[src/rtl/comp_thresh_readback_fsm.sv]
// -----------------------------------------------------------------------------
// comp_thresh_readback_fsm
//
// Serial readback engine for the comparator-threshold DAC chain. It is the
// receive-side counterpart of the threshold load FSM. When START is raised,
// the engine gates WIDTH shift cycles out to the DAC chain. It captures the
// chain's serial output (SDO) into a parallel word, which software uses to
// verify the loaded thresholds. START is a level request: it is held high
// until RD_DONE is seen and then dropped.
//
// All registers update on the FALLING edge of CLK.
//
// Optional build macro: CTL_RDBK_TMR_EN
//   - Defined: state, count, shift register, SHFT_ENA, BUSY, RD_DONE and
//     RD_DATA are triplicated. Each replica computes its next value from the
//     majority-voted copies, so every replica reloads from the vote each cycle
//     (self-scrubbing). The outputs are voted. TMR_ERR latches any
//     disagreement between replicas.
//   - Undefined: a single copy is built and TMR_ERR is tied to 0.
//   Cycle behaviour is identical in both builds.
//
// Parameters
//   WIDTH      bits per readback word (2..32)
//   MSB_FIRST  1: the first captured bit lands in RD_DATA[WIDTH-1]
//              0: the first captured bit lands in RD_DATA[0]
//
// Ports
//   CLK       in   system clock (falling-edge active)
//   RST       in   asynchronous active-high reset
//   START     in   readback request (level)
//   SDO       in   serial data from the DAC chain, sampled while shifting
//   SHFT_ENA  out  high for exactly WIDTH cycles per readback
//   BUSY      out  high in Arm and Shift
//   RD_DONE   out  high in Done
//   RD_DATA   out  last completed readback word
//   TMR_ERR   out  sticky replica-mismatch flag (0 when TMR is not built)
// -----------------------------------------------------------------------------
module comp_thresh_readback_fsm #(
    parameter int WIDTH     = 16,
    parameter bit MSB_FIRST = 1'b1
) (
    input  logic             CLK,
    input  logic             RST,
    input  logic             START,
    input  logic             SDO,
    output logic             SHFT_ENA,
    output logic             BUSY,
    output logic             RD_DONE,
    output logic [WIDTH-1:0] RD_DATA,
    output logic             TMR_ERR
);

    localparam int CW = $clog2(WIDTH) + 1;

    localparam logic [1:0] ST_IDLE  = 2'b00;
    localparam logic [1:0] ST_ARM   = 2'b01;
    localparam logic [1:0] ST_DONE  = 2'b10;
    localparam logic [1:0] ST_SHIFT = 2'b11;

    localparam logic [CW-1:0] CNT_LAST = CW'(WIDTH - 1);
    localparam logic [CW-1:0] CNT_ONE  = CW'(1);

`ifdef CTL_RDBK_TMR_EN
    localparam int NREP = 3;
`else
    localparam int NREP = 1;
`endif

    // Shift one serial bit into the capture register in the configured order.
    function automatic logic [WIDTH-1:0] shift_in(input logic [WIDTH-1:0] s,
                                                   input logic b);
        if (MSB_FIRST) begin
            shift_in = {s[WIDTH-2:0], b};
        end else begin
            shift_in = {b, s[WIDTH-1:1]};
        end
    endfunction

    // Per-replica register values, gathered for voting.
    logic [1:0]       state_rep [NREP];
    logic [CW-1:0]    count_rep [NREP];
    logic [WIDTH-1:0] sreg_rep  [NREP];
    logic [WIDTH-1:0] data_rep  [NREP];
    logic             shft_rep  [NREP];
    logic             busy_rep  [NREP];
    logic             done_rep  [NREP];

    // Voted view of the state (this is the single copy when TMR is not built).
    logic [1:0]       v_state;
    logic [CW-1:0]    v_count;
    logic [WIDTH-1:0] v_sreg;
    logic [WIDTH-1:0] v_data;
    logic             v_shft;
    logic             v_busy;
    logic             v_done;

    for (genvar r = 0; r < NREP; r++) begin : g_rep
        (* keep = "true", preserve = "true" *) logic [1:0]       state_r;
        (* keep = "true", preserve = "true" *) logic [CW-1:0]    count_r;
        (* keep = "true", preserve = "true" *) logic [WIDTH-1:0] sreg_r;
        (* keep = "true", preserve = "true" *) logic [WIDTH-1:0] data_r;
        (* keep = "true", preserve = "true" *) logic             shft_r;
        (* keep = "true", preserve = "true" *) logic             busy_r;
        (* keep = "true", preserve = "true" *) logic             done_r;

        logic [1:0]       state_nx;
        logic [CW-1:0]    count_nx;
        logic [WIDTH-1:0] sreg_nx;
        logic [WIDTH-1:0] data_nx;

        // Next-state and datapath: computed from the voted values so that a
        // corrupted replica is rewritten on the following edge.
        always_comb begin
            state_nx = ST_IDLE;
            count_nx = v_count;
            sreg_nx  = v_sreg;
            data_nx  = v_data;
            case (v_state)
                ST_IDLE: begin
                    if (START) begin
                        state_nx = ST_ARM;
                    end else begin
                        state_nx = ST_IDLE;
                    end
                end
                ST_ARM: begin
                    state_nx = ST_SHIFT;
                    count_nx = {CW{1'b0}};
                end
                ST_SHIFT: begin
                    sreg_nx  = shift_in(v_sreg, SDO);
                    count_nx = v_count + CNT_ONE;
                    // The final capture and the word commit happen on the
                    // same edge, so a partial word never reaches RD_DATA.
                    if (v_count == CNT_LAST) begin
                        state_nx = ST_DONE;
                        data_nx  = shift_in(v_sreg, SDO);
                    end else begin
                        state_nx = ST_SHIFT;
                    end
                end
                ST_DONE: begin
                    if (START) begin
                        state_nx = ST_DONE;
                    end else begin
                        state_nx = ST_IDLE;
                    end
                end
                // An unknown (X) state falls back to Idle.
                default: begin
                    state_nx = ST_IDLE;
                end
            endcase
        end

        // Replica registers. The outputs are decoded from the next state so
        // that they are registered and line up with the state.
        always_ff @(negedge CLK or posedge RST) begin
            if (RST) begin
                state_r <= ST_IDLE;
                count_r <= {CW{1'b0}};
                sreg_r  <= {WIDTH{1'b0}};
                data_r  <= {WIDTH{1'b0}};
                shft_r  <= 1'b0;
                busy_r  <= 1'b0;
                done_r  <= 1'b0;
            end else begin
                state_r <= state_nx;
                count_r <= count_nx;
                sreg_r  <= sreg_nx;
                data_r  <= data_nx;
                shft_r  <= (state_nx == ST_SHIFT);
                busy_r  <= (state_nx == ST_ARM) || (state_nx == ST_SHIFT);
                done_r  <= (state_nx == ST_DONE);
            end
        end

        assign state_rep[r] = state_r;
        assign count_rep[r] = count_r;
        assign sreg_rep[r]  = sreg_r;
        assign data_rep[r]  = data_r;
        assign shft_rep[r]  = shft_r;
        assign busy_rep[r]  = busy_r;
        assign done_rep[r]  = done_r;
    end

`ifdef CTL_RDBK_TMR_EN
    // Bitwise 2-of-3 majority.
    function automatic logic [31:0] maj3(input logic [31:0] a,
                                         input logic [31:0] b,
                                         input logic [31:0] c);
        maj3 = (a & b) | (a & c) | (b & c);
    endfunction

    // True when any of the three copies differ.
    function automatic logic diff3(input logic [31:0] a,
                                   input logic [31:0] b,
                                   input logic [31:0] c);
        diff3 = (a != b) || (a != c);
    endfunction

    assign v_state = 2'(maj3(32'(state_rep[0]), 32'(state_rep[1]), 32'(state_rep[2])));
    assign v_count = CW'(maj3(32'(count_rep[0]), 32'(count_rep[1]), 32'(count_rep[2])));
    assign v_sreg  = WIDTH'(maj3(32'(sreg_rep[0]), 32'(sreg_rep[1]), 32'(sreg_rep[2])));
    assign v_data  = WIDTH'(maj3(32'(data_rep[0]), 32'(data_rep[1]), 32'(data_rep[2])));
    assign v_shft  = (shft_rep[0] & shft_rep[1]) | (shft_rep[0] & shft_rep[2]) | (shft_rep[1] & shft_rep[2]);
    assign v_busy  = (busy_rep[0] & busy_rep[1]) | (busy_rep[0] & busy_rep[2]) | (busy_rep[1] & busy_rep[2]);
    assign v_done  = (done_rep[0] & done_rep[1]) | (done_rep[0] & done_rep[2]) | (done_rep[1] & done_rep[2]);

    logic rep_diff;
    logic tmr_err_r;

    assign rep_diff = diff3(32'(state_rep[0]), 32'(state_rep[1]), 32'(state_rep[2]))
                    | diff3(32'(count_rep[0]), 32'(count_rep[1]), 32'(count_rep[2]))
                    | diff3(32'(sreg_rep[0]),  32'(sreg_rep[1]),  32'(sreg_rep[2]))
                    | diff3(32'(data_rep[0]),  32'(data_rep[1]),  32'(data_rep[2]))
                    | diff3(32'(shft_rep[0]),  32'(shft_rep[1]),  32'(shft_rep[2]))
                    | diff3(32'(busy_rep[0]),  32'(busy_rep[1]),  32'(busy_rep[2]))
                    | diff3(32'(done_rep[0]),  32'(done_rep[1]),  32'(done_rep[2]));

    // Sticky mismatch flag: set on any disagreement, cleared only by reset.
    always_ff @(negedge CLK or posedge RST) begin
        if (RST) begin
            tmr_err_r <= 1'b0;
        end else if (rep_diff) begin
            tmr_err_r <= 1'b1;
        end else begin
            tmr_err_r <= tmr_err_r;
        end
    end

    assign TMR_ERR = tmr_err_r;
`else
    assign v_state = state_rep[0];
    assign v_count = count_rep[0];
    assign v_sreg  = sreg_rep[0];
    assign v_data  = data_rep[0];
    assign v_shft  = shft_rep[0];
    assign v_busy  = busy_rep[0];
    assign v_done  = done_rep[0];
    assign TMR_ERR = 1'b0;
`endif

    assign SHFT_ENA = v_shft;
    assign BUSY     = v_busy;
    assign RD_DONE  = v_done;
    assign RD_DATA  = v_data;

endmodule

[config.mk]
export PLATFORM = ihp-sg13g2
export DESIGN_NAME = comp_thresh_readback_fsm
export DESIGN_NICKNAME = d
export VERILOG_FILES = /design/src/rtl/comp_thresh_readback_fsm.sv
export SDC_FILE = /design/constraint.sdc
export NUM_CORES = 1
export LEC_CHECK = 0
export ABC_AREA = 0
export BUFFER_PORTS_ARGS = -buffer_cell sg13g2_buf_2
export CAP_MARGIN = 20
export CORE_MARGIN = 20
export CORE_UTILIZATION = 55
export CTS_CLUSTER_SIZE = 4
export DETAILED_ROUTE_END_ITERATION = 10
export GPL_ROUTABILITY_DRIVEN = 0
export PLACE_DENSITY = 0.79
export SETUP_SLACK_MARGIN = 0.5
export SKIP_CTS_REPAIR_TIMING = 1
export SYNTH_ARGS = -nofsm -noshare
export SYNTH_HDL_FRONTEND = slang
export SYNTH_SLANG_ARGS = --single-unit
[constraint.sdc]
create_clock -name CLK -period 1.3 [get_ports CLK]
set_input_delay 0.065 -clock CLK [delete_from_list [all_inputs] [get_ports CLK]]
set_output_delay 0.065 -clock CLK [all_outputs]
set_load 0.01 [all_outputs]
==> results of run 1 <==
[metal layers]
layer,share of wire [%],global-route usage (%),vias up,wire (um)
Metal5,0,0,-,0
Metal1,-,-,624,-
Metal3,38,7.87,27,2090
Metal2,60,14.2,522,3250
Metal4,2.1,0,2,113
[final cells by class]
type,instances,area [um2],share of cell area (%)
Timing Repair Buffer,62,902,21.8
Multi-Input combinational cell,58,844,20.4
Inverter,4,52.6,1.27
Clock inverter,40,218,5.27
Sequential cell,40,1980,47.9
Tie cell,1,7.26,0.176
Clock buffer,9,131,3.16
[report_power, final]
part	switching, mW	internal, mW
registers	0.273	2.50
logic	0.442	0.866
clock network	0.488	0.351
[worst reg2reg max path: cells and delay by family (launching register included)]
kind | cells | stage delay (ns)
buf+inv | 2 | 0.21
flops | 1 | 0.19
mux | 1 | 0.18
simple gates | 2 | 0.31
[layout by cell type (no fill, tap or decap)]
master,count
inv_1,42
dfrbpq_1,28
buf_1,28
mux2_1,23
buf_2,14
buf_8,14
dfrbpq_2,12
buf_4,10
mux2_2,8
o21ai_1,6
buf_16,5
nand2_1,4
nand3_1,4
a21o_1,3
a21oi_1,2
nand4_1,1
nor3_2,1
nor2_2,1
inv_2,1
nand2b_1,1
nand3b_1,1
nor2b_1,1
nor3_1,1
or3_1,1
inv_16,1
tielo,1
[registers in the layout, indices dropped and copies added, names as in the netlist]
signal	cells
g_rep.sreg_r	15
g_rep.count_r	5
RD_DATA	16
g_rep.state_r	2
SHFT_ENA	1
RD_DONE	1
[how the worst min path moves through the flow]
| stage | startpoint | endpoint | slack, ns | cells after the start |
|---|---|---|---|---|
| 3_3_place_gp | g_rep[0].count_r[1]$_DFFE_NP0P_ | g_rep[0].count_r[1]$_DFFE_NP0P_ | 0.29 | 1 |
| 2_1_floorplan | g_rep[0].count_r[1]$_DFFE_NP0P_ | g_rep[0].count_r[1]$_DFFE_NP0P_ | 0.28 | 1 |
| 6_report | g_rep[0].sreg_r[14]$_DFFE_NP0P_ | g_rep[0].sreg_r[14]$_DFFE_NP0P_ | 0.32 | 1 |
| 3_5_place_dp | g_rep[0].count_r[1]$_DFFE_NP0P_ | g_rep[0].count_r[1]$_DFFE_NP0P_ | 0.29 | 1 |
| 5_1_grt | g_rep[0].sreg_r[8]$_DFFE_NP0P_ | g_rep[0].sreg_r[9]$_DFFE_NP0P_ | 0.33 | 1 |
| 4_1_cts | g_rep[0].count_r[1]$_DFFE_NP0P_ | g_rep[0].count_r[1]$_DFFE_NP0P_ | 0.30 | 1 |
==> reports/results.tsv, run 1 <==
metric	value	unit
critical_path.slowest_cell	dfrbpq_2	
place_inst	139	
outcome	finished clean	
dp_hpwl	3.05	mm
cts_tree	built	
antenna_cells	0	
worst_slack	0.0626	ns
num_rows	19	
grt_overflow	0	
netlist_instances	126	
path_cells	buf_8	
grt_max_degree	9	
r2r-end	RD_DATA[0]$_DFFE_NP0P_	
first_iter_violations	89	
worstRegToRegCells	5	
ant_nets	0	
syn_avg_cell_area	24.3	um2
wl	5.46	mm
cp.buffers_inverters	1	
cp_num_cells	1	
reg2reg_from	g_rep[0].count_r[2]$_DFFE_NP0P_	
cp-startpoint	g_rep[0].state_r[0]$_DFF_NP0_	
p_leak	118	nW
fin_area	4140	um2
hold_class	register to register	
rsz0062_at_grt	yes	
max_stage_delay	0.21	ns
pre_cts_ws	0.0391	ns
syn_area	3060	um2
area_growth	34.9	%
drv_fanout	0	
endpoint	BUSY	
start_util	57.4	%
maxSlewHeadroom	93.5	%
post_dp_cell_area	3200	um2
cp-end-kind	output pin	
io_pins	24	
root_buffer	buf_4	
dieArea	13100	um2
worst_setup_path_start_kind	register	
core	5340	um2
grt_usage	5.31	%
clkLatencyLatePin	0.23	ns
cts-buffers-inserted	9	
max_cap_violations	0	
drtPass1Iterations	4	
io_buffers	22	
cts-htree-levels	3	
grt_pass1_vias	1095	
fin_hold_ws	0.316	ns
finalHoldViolCount	0	
syn-num-nets	130	
worst-setup-path-type	register to output pin	
total_power	4.92	mW
clkTransAtPathRegs	0.03	ns
cp.required	1.24	ns
die_h	115	um
drc	0	
drive_above_1_share	31.3	%
cp_max_fo	4	
fin_worst_skew	0.0189	ns
power_density	1190	nW/um2
die_w	115	um
instances_no_fill	214	
tns	0	ns
ys_warn_count	1	
cts_num_sinks	40	
vias_per_cell	5.49	
antenna_found_initial	0	
cts_buffer_depth	2	
setup_violations	0	
r2r_setup_slack	0.30	ns
grt_first_pass_wirelength	7.20	mm
taps	0	
fillCellCount	197	
slew_viol_final	0	
crit_arrival	1.17	ns
postLayoutCoreUtil	77.4	%
vias	1175	
worst_slew_pin_slew	0.162	ns
vdd_ir_drop_max	10200	uV
routedWlPerCell	25.5	um
cpLargestDelayFamily	flip-flops	
nNetsFinal	220	
No activity file was read; power rests on OpenSTA's default activity.
==> run 2: changes to the inputs <==
- RECOVER_POWER: default -> 25
==> reports/results.tsv, run 2 (synthesis results as in run 1) <==
metric	value	unit	change
outcome	finished clean		unchanged
largest_reg_flops	16		unchanged
io_pins	24		unchanged
antenna_cells	0		unchanged
cts-buffers-inserted	9		unchanged
core	5340	um2	unchanged
num_rows	19		unchanged
vdd_ir_drop_max	10200	uV	about the same
hold_class	register to register		unchanged
sequentialPowerShare	56.9	%	was 56.3%
taps	0		unchanged
post_dp_cell_area	3200	um2	unchanged
grt_usage	5.31	%	unchanged
worst_slack	0.0648	ns	was 0.0626 ns
fillCellCount	218		was 197
p_leak	124	nW	was 118 nW
area_growth	27.2	%	was 34.9%
max_stage_delay	0.21	ns	about the same
first_iter_violations	79		was 89
cp-end-kind	output pin		unchanged
dp_hpwl	3.05	mm	unchanged
fin_area	3900	um2	was 4140 um2
path_cells	buf_8		unchanged
cp.required	1.24	ns	about the same
power_frac_comb	26.0	%	was 26.6%
intPower	3.68	mW	was 3.71 mW
io_buffers	22		unchanged
worst-setup-path-type	register to output pin		unchanged
finalHoldViolCount	0		unchanged
pre_cts_ws	0.0391	ns	unchanged
cpLargestDelayFamily	flip-flops		unchanged
final_common_cell	inv_1		unchanged
cp_max_fo	4		unchanged
critical_path.slowest_cell	dfrbpq_2		unchanged
cts_buffer_depth	2		unchanged
antenna_found_initial	0		unchanged
crit_arrival	1.17	ns	about the same
cts_num_sinks	40		unchanged
mostFrequentLayoutCells	inv_1, buf_1, dfrbpq_1		was inv_1, dfrbpq_1, buf_1
root_buffer	buf_4		unchanged
die_w	115	um	unchanged
drtPass1Iterations	4		unchanged
cts_tree	built		unchanged
clkTransAtPathRegs	0.03	ns	about the same
clkLatencyLatePin	0.23	ns	about the same
dieArea	13100	um2	unchanged
wl	5.45	mm	was 5.46 mm
ant_nets	0		unchanged
slew_viol_final	0		unchanged
rsz0062_at_grt	yes		unchanged
p_sw_share	24.4	%	was 24.5%
instances_no_fill	214		unchanged
clockPowerShare	17.1	%	about the same
drv_fanout	0		unchanged
grt_pass1_vias	1095		unchanged
maxSlewHeadroom	91.0	%	was 93.5%
nNetsFinal	220		unchanged
vias_per_cell	5.60		was 5.49
grt_max_degree	9		unchanged
max_cap_violations	0		unchanged
total_power	4.86	mW	was 4.92 mW
fin_worst_skew	0.0180	ns	was 0.0189 ns
grt_first_pass_wirelength	7.20	mm	unchanged
cp.buffers_inverters	1		unchanged
tns	0	ns	unchanged
start_util	57.4	%	unchanged
die_h	115	um	unchanged
setup_violations	0		unchanged
power_density	1250	nW/um2	was 1190 nW/um2
vias	1199		was 1175
worst_setup_path_start_kind	register		unchanged
place_inst	139		unchanged
routedWlPerCell	25.4	um	was 25.5 um
p_sw	1.19	mW	was 1.20 mW
drc	0		unchanged
drive_above_1_share	27.1	%	was 31.3%
cts-htree-levels	3		unchanged
grt_overflow	0		unchanged
worst_slew_pin_slew	0.226	ns	was 0.162 ns
==> run 2: worst reg2reg max path: cells and delay by family, from the launching register on <==
family        cells  stage delay, ns
buf+inv           2            0.21
flops             1            0.19
simple gates      2            0.31
mux               1            0.18
==> run 2: through the flow <==
stage	utilization, %	hold slack [ns]
final	72.9	0.317
after CTS	66.3	0.304
after global placement	59.9	0.291
after global routing	72.9	0.331
after floorplan	-	0.279
after detailed placement	59.9	0.294
==> run 2: worst paths after layout <==
check	from	endpoint	slack (ns)	cells after the start
max	g_rep[0].state_r[0]$_DFF_NP0_	BUSY	0.06	1
min	g_rep[0].sreg_r[14]$_DFFE_NP0P_	g_rep[0].sreg_r[14]$_DFFE_NP0P_	0.32	1
max reg2reg	g_rep[0].count_r[0]$_DFFE_NP0P_	RD_DATA[0]$_DFFE_NP0P_	0.29	5
min reg2reg	g_rep[0].sreg_r[14]$_DFFE_NP0P_	g_rep[0].sreg_r[14]$_DFFE_NP0P_	0.32	1
max in group asynchronous	RST	RD_DATA[12]$_DFFE_NP0P_	0.13	4
min in group asynchronous	RST	RD_DONE$_DFF_NP0_	0.89	3
==> run 2: power by group through the flow <==
stage / Combinational [mW] / Sequential (mW) / Clock, mW
2_1_floorplan: 0.813 / 2.66 / 0.134
3_3_place_gp: 0.883 / 2.72 / 0.134
3_5_place_dp: 0.905 / 2.75 / 0.134
4_1_cts: 0.915 / 2.74 / 0.809
5_1_grt: 1.36 / 2.82 / 0.929
6_report: 1.26 / 2.77 / 0.833
==> run 2: metal layers <==
| layer | track usage [%] | vias up | routed length, um |
|---|---|---|---|
| Metal3 | 7.87 | 28 | 2100 |
| Metal1 | - | 623 | - |
| Metal5 | 0 | - | 0 |
| Metal2 | 14.2 | 548 | 3220 |
| Metal4 | 0 | 0 | 125 |
==> run 2: layout make-up <==
type | count | area [um2] | share of cell area [%]
Multi-Input combinational cell | 58 | 844 | 21.6
Clock buffer | 9 | 131 | 3.35
Inverter | 4 | 23.6 | 0.605
Clock inverter | 40 | 218 | 5.59
Timing Repair Buffer | 62 | 693 | 17.8
Sequential cell | 40 | 1980 | 50.8
Tie cell | 1 | 7.26 | 0.186
==> run 3: changes to the inputs <==
- CORE_MARGIN: 20 -> default
- HOLD_SLACK_MARGIN: default -> 0.1
==> reports/results.tsv, run 3 (synthesis results as in run 1) <==
metric	value	unit	change
cts-htree-levels	3		unchanged
power_density	1240	nW/um2	was 1250 nW/um2
vias	1197		was 1199
vias_per_cell	5.42		was 5.60
r2r-end	RD_DATA[0]$_DFFE_NP0P_		unchanged
p_sw	1.22	mW	was 1.19 mW
worstHoldPathCells	1		unchanged
rsz0062_at_grt	yes		unchanged
worst_setup_path_start_kind	register		unchanged
highest_layer	Metal4		unchanged
reg2reg_from	g_rep[0].state_r[0]$_DFF_NP0_		was g_rep[0].count_r[0]$_DFFE_NP0P_
mostFrequentLayoutCells	inv_1, buf_1, dfrbpq_1		unchanged
routedWlPerCell	24.5	um	was 25.4 um
cpLargestDelayFamily	flip-flops		unchanged
grt_usage	5.60	%	was 5.31%
crit_arrival	1.17	ns	about the same
cp-end-kind	output pin		unchanged
die_w	110	um	was 115 um
worst_slew_pin_slew	0.240	ns	was 0.226 ns
core	5310	um2	was 5340 um2
drtPass1Iterations	4		unchanged
ant_nets	0		unchanged
power_frac_comb	29.3	%	was 26.0%
fin_worst_skew	0.0121	ns	was 0.0180 ns
sequentialPowerShare	54.7	%	was 56.9%
max_stage_delay	0.20	ns	was 0.21 ns
dp_hpwl	2.93	mm	was 3.05 mm
slew_viol_final	0		unchanged
cts-buffers-inserted	9		unchanged
intPower	3.83	mW	was 3.68 mW
wl	5.41	mm	was 5.45 mm
nNetsFinal	227		was 220
metal3_length	2.12	mm	was 2.10 mm
p_leak	116	nW	was 124 nW
dieArea	12000	um2	was 13100 um2
outcome	finished clean		unchanged
clkTransAtPathRegs	0.04	ns	was 0.03 ns
io_pins	24		unchanged
wl_metal4	145	um	was 125 um
min-delay-start	g_rep[0].sreg_r[12]$_DFFE_NP0P_		was g_rep[0].sreg_r[14]$_DFFE_NP0P_
io_buffers	22		unchanged
num_rows	19		unchanged
drive_above_1_share	29.4	%	was 27.1%
setup_violations	0		unchanged
maxSlewHeadroom	90.4	%	was 91.0%
cp.buffers_inverters	1		unchanged
cp-startpoint	g_rep[0].state_r[0]$_DFF_NP0_		unchanged
grt_pass1_vias	1134		was 1095
cts_buffer_depth	2		unchanged
largest_reg_flops	16		unchanged
r2r_setup_slack	0.21	ns	was 0.29 ns
start_util	57.7	%	was 57.4%
cts_tree	built		unchanged
p_sw_share	24.1	%	was 24.4%
clockPowerShare	16.0	%	was 17.1%
holdPathEnd	g_rep[0].sreg_r[13]$_DFFE_NP0P_		was g_rep[0].sreg_r[14]$_DFFE_NP0P_
max_cap_violations	0		unchanged
cts_num_sinks	40		unchanged
drc	0		unchanged
grt_overflow	0		unchanged
root_buffer	buf_4		unchanged
tns	0	ns	unchanged
metal2_length	3.14	mm	was 3.22 mm
cp_max_fo	5		was 4
area_growth	32.3	%	was 27.2%
antenna_cells	0		unchanged
critical_path.slowest_cell	dfrbpq_2		unchanged
drv_fanout	0		unchanged
grt_max_degree	9		unchanged
die_h	110	um	was 115 um
antenna_found_initial	0		unchanged
vdd_ir_drop_max	6780	uV	was 10200 uV
clkLatencyLatePin	0.23	ns	about the same
path_cells	buf_2		was buf_8
finalHoldViolCount	0		unchanged
fin_hold_ws	0.324	ns	was 0.317 ns
grt_first_pass_wirelength	7.26	mm	was 7.20 mm
taps	0		unchanged
hold_class	register to register		unchanged
final_common_cell	inv_1		unchanged
cp.required	1.24	ns	about the same
worstRegToRegCells	7		was 5
worst-setup-path-type	register to output pin		unchanged
first_iter_violations	81		was 79
-- run 3: cell types whose count changed in the layout (fill, tap and decap cells not counted), sizes merged --
cell and delta:
buf +7
-- run 3: cell type report --
cell class              count  area (um2)
clock buffers               9         131
clock inverters            40         218
fillers                   202        1250
inverters                   4        21.8
multi-input cells          58         855
flip-flops and latches     40        1980
tie cells                   1        7.26
repair buffers             69         844
-- run 3: worst max-delay path by stage --
stage	endpoint	slack [ns]	cells past startpoint
floorplan	g_rep[0].state_r[0]$_DFF_NP0_	0.35	2
global placement	RD_DATA[5]$_DFFE_NP0P_	0.15	3
detailed placement	g_rep[0].sreg_r[4]$_DFFE_NP0P_	0.13	3
CTS	BUSY	0.04	1
global route	BUSY	0.03	1
finish	BUSY	0.07	1
-- run 3: routing by layer --
metal	vias up	GRT usage, %
Metal1	638	-
Metal2	533	15.1
Metal3	26	8.23
Metal4	0	0
Metal5	-	0
-- run 3: power groups by stage --
stage                     sequential [mW]  combinational [mW]  clock, mW
after floorplan                      2.66               0.813      0.134
after global placement               2.72               0.885      0.134
after detailed placement             2.74               0.905      0.134
after CTS                            2.74               0.918      0.801
after global routing                 2.81                1.59      0.932
final                                2.76                1.48      0.808
-- run 3: stage by stage --
stage	cells	power (mW)	instance area [um2]	setup WS [ns]	utilization [%]
after global routing	221	5.32	4060	0.0311	76.4
after CTS	189	4.45	3550	0.0432	66.8
after detailed placement	141	3.78	3200	0.129	60.4
final	221	5.05	4060	0.0686	76.4
after floorplan	126	3.60	3150	0.346	-
after global placement	141	3.74	3200	0.149	60.4
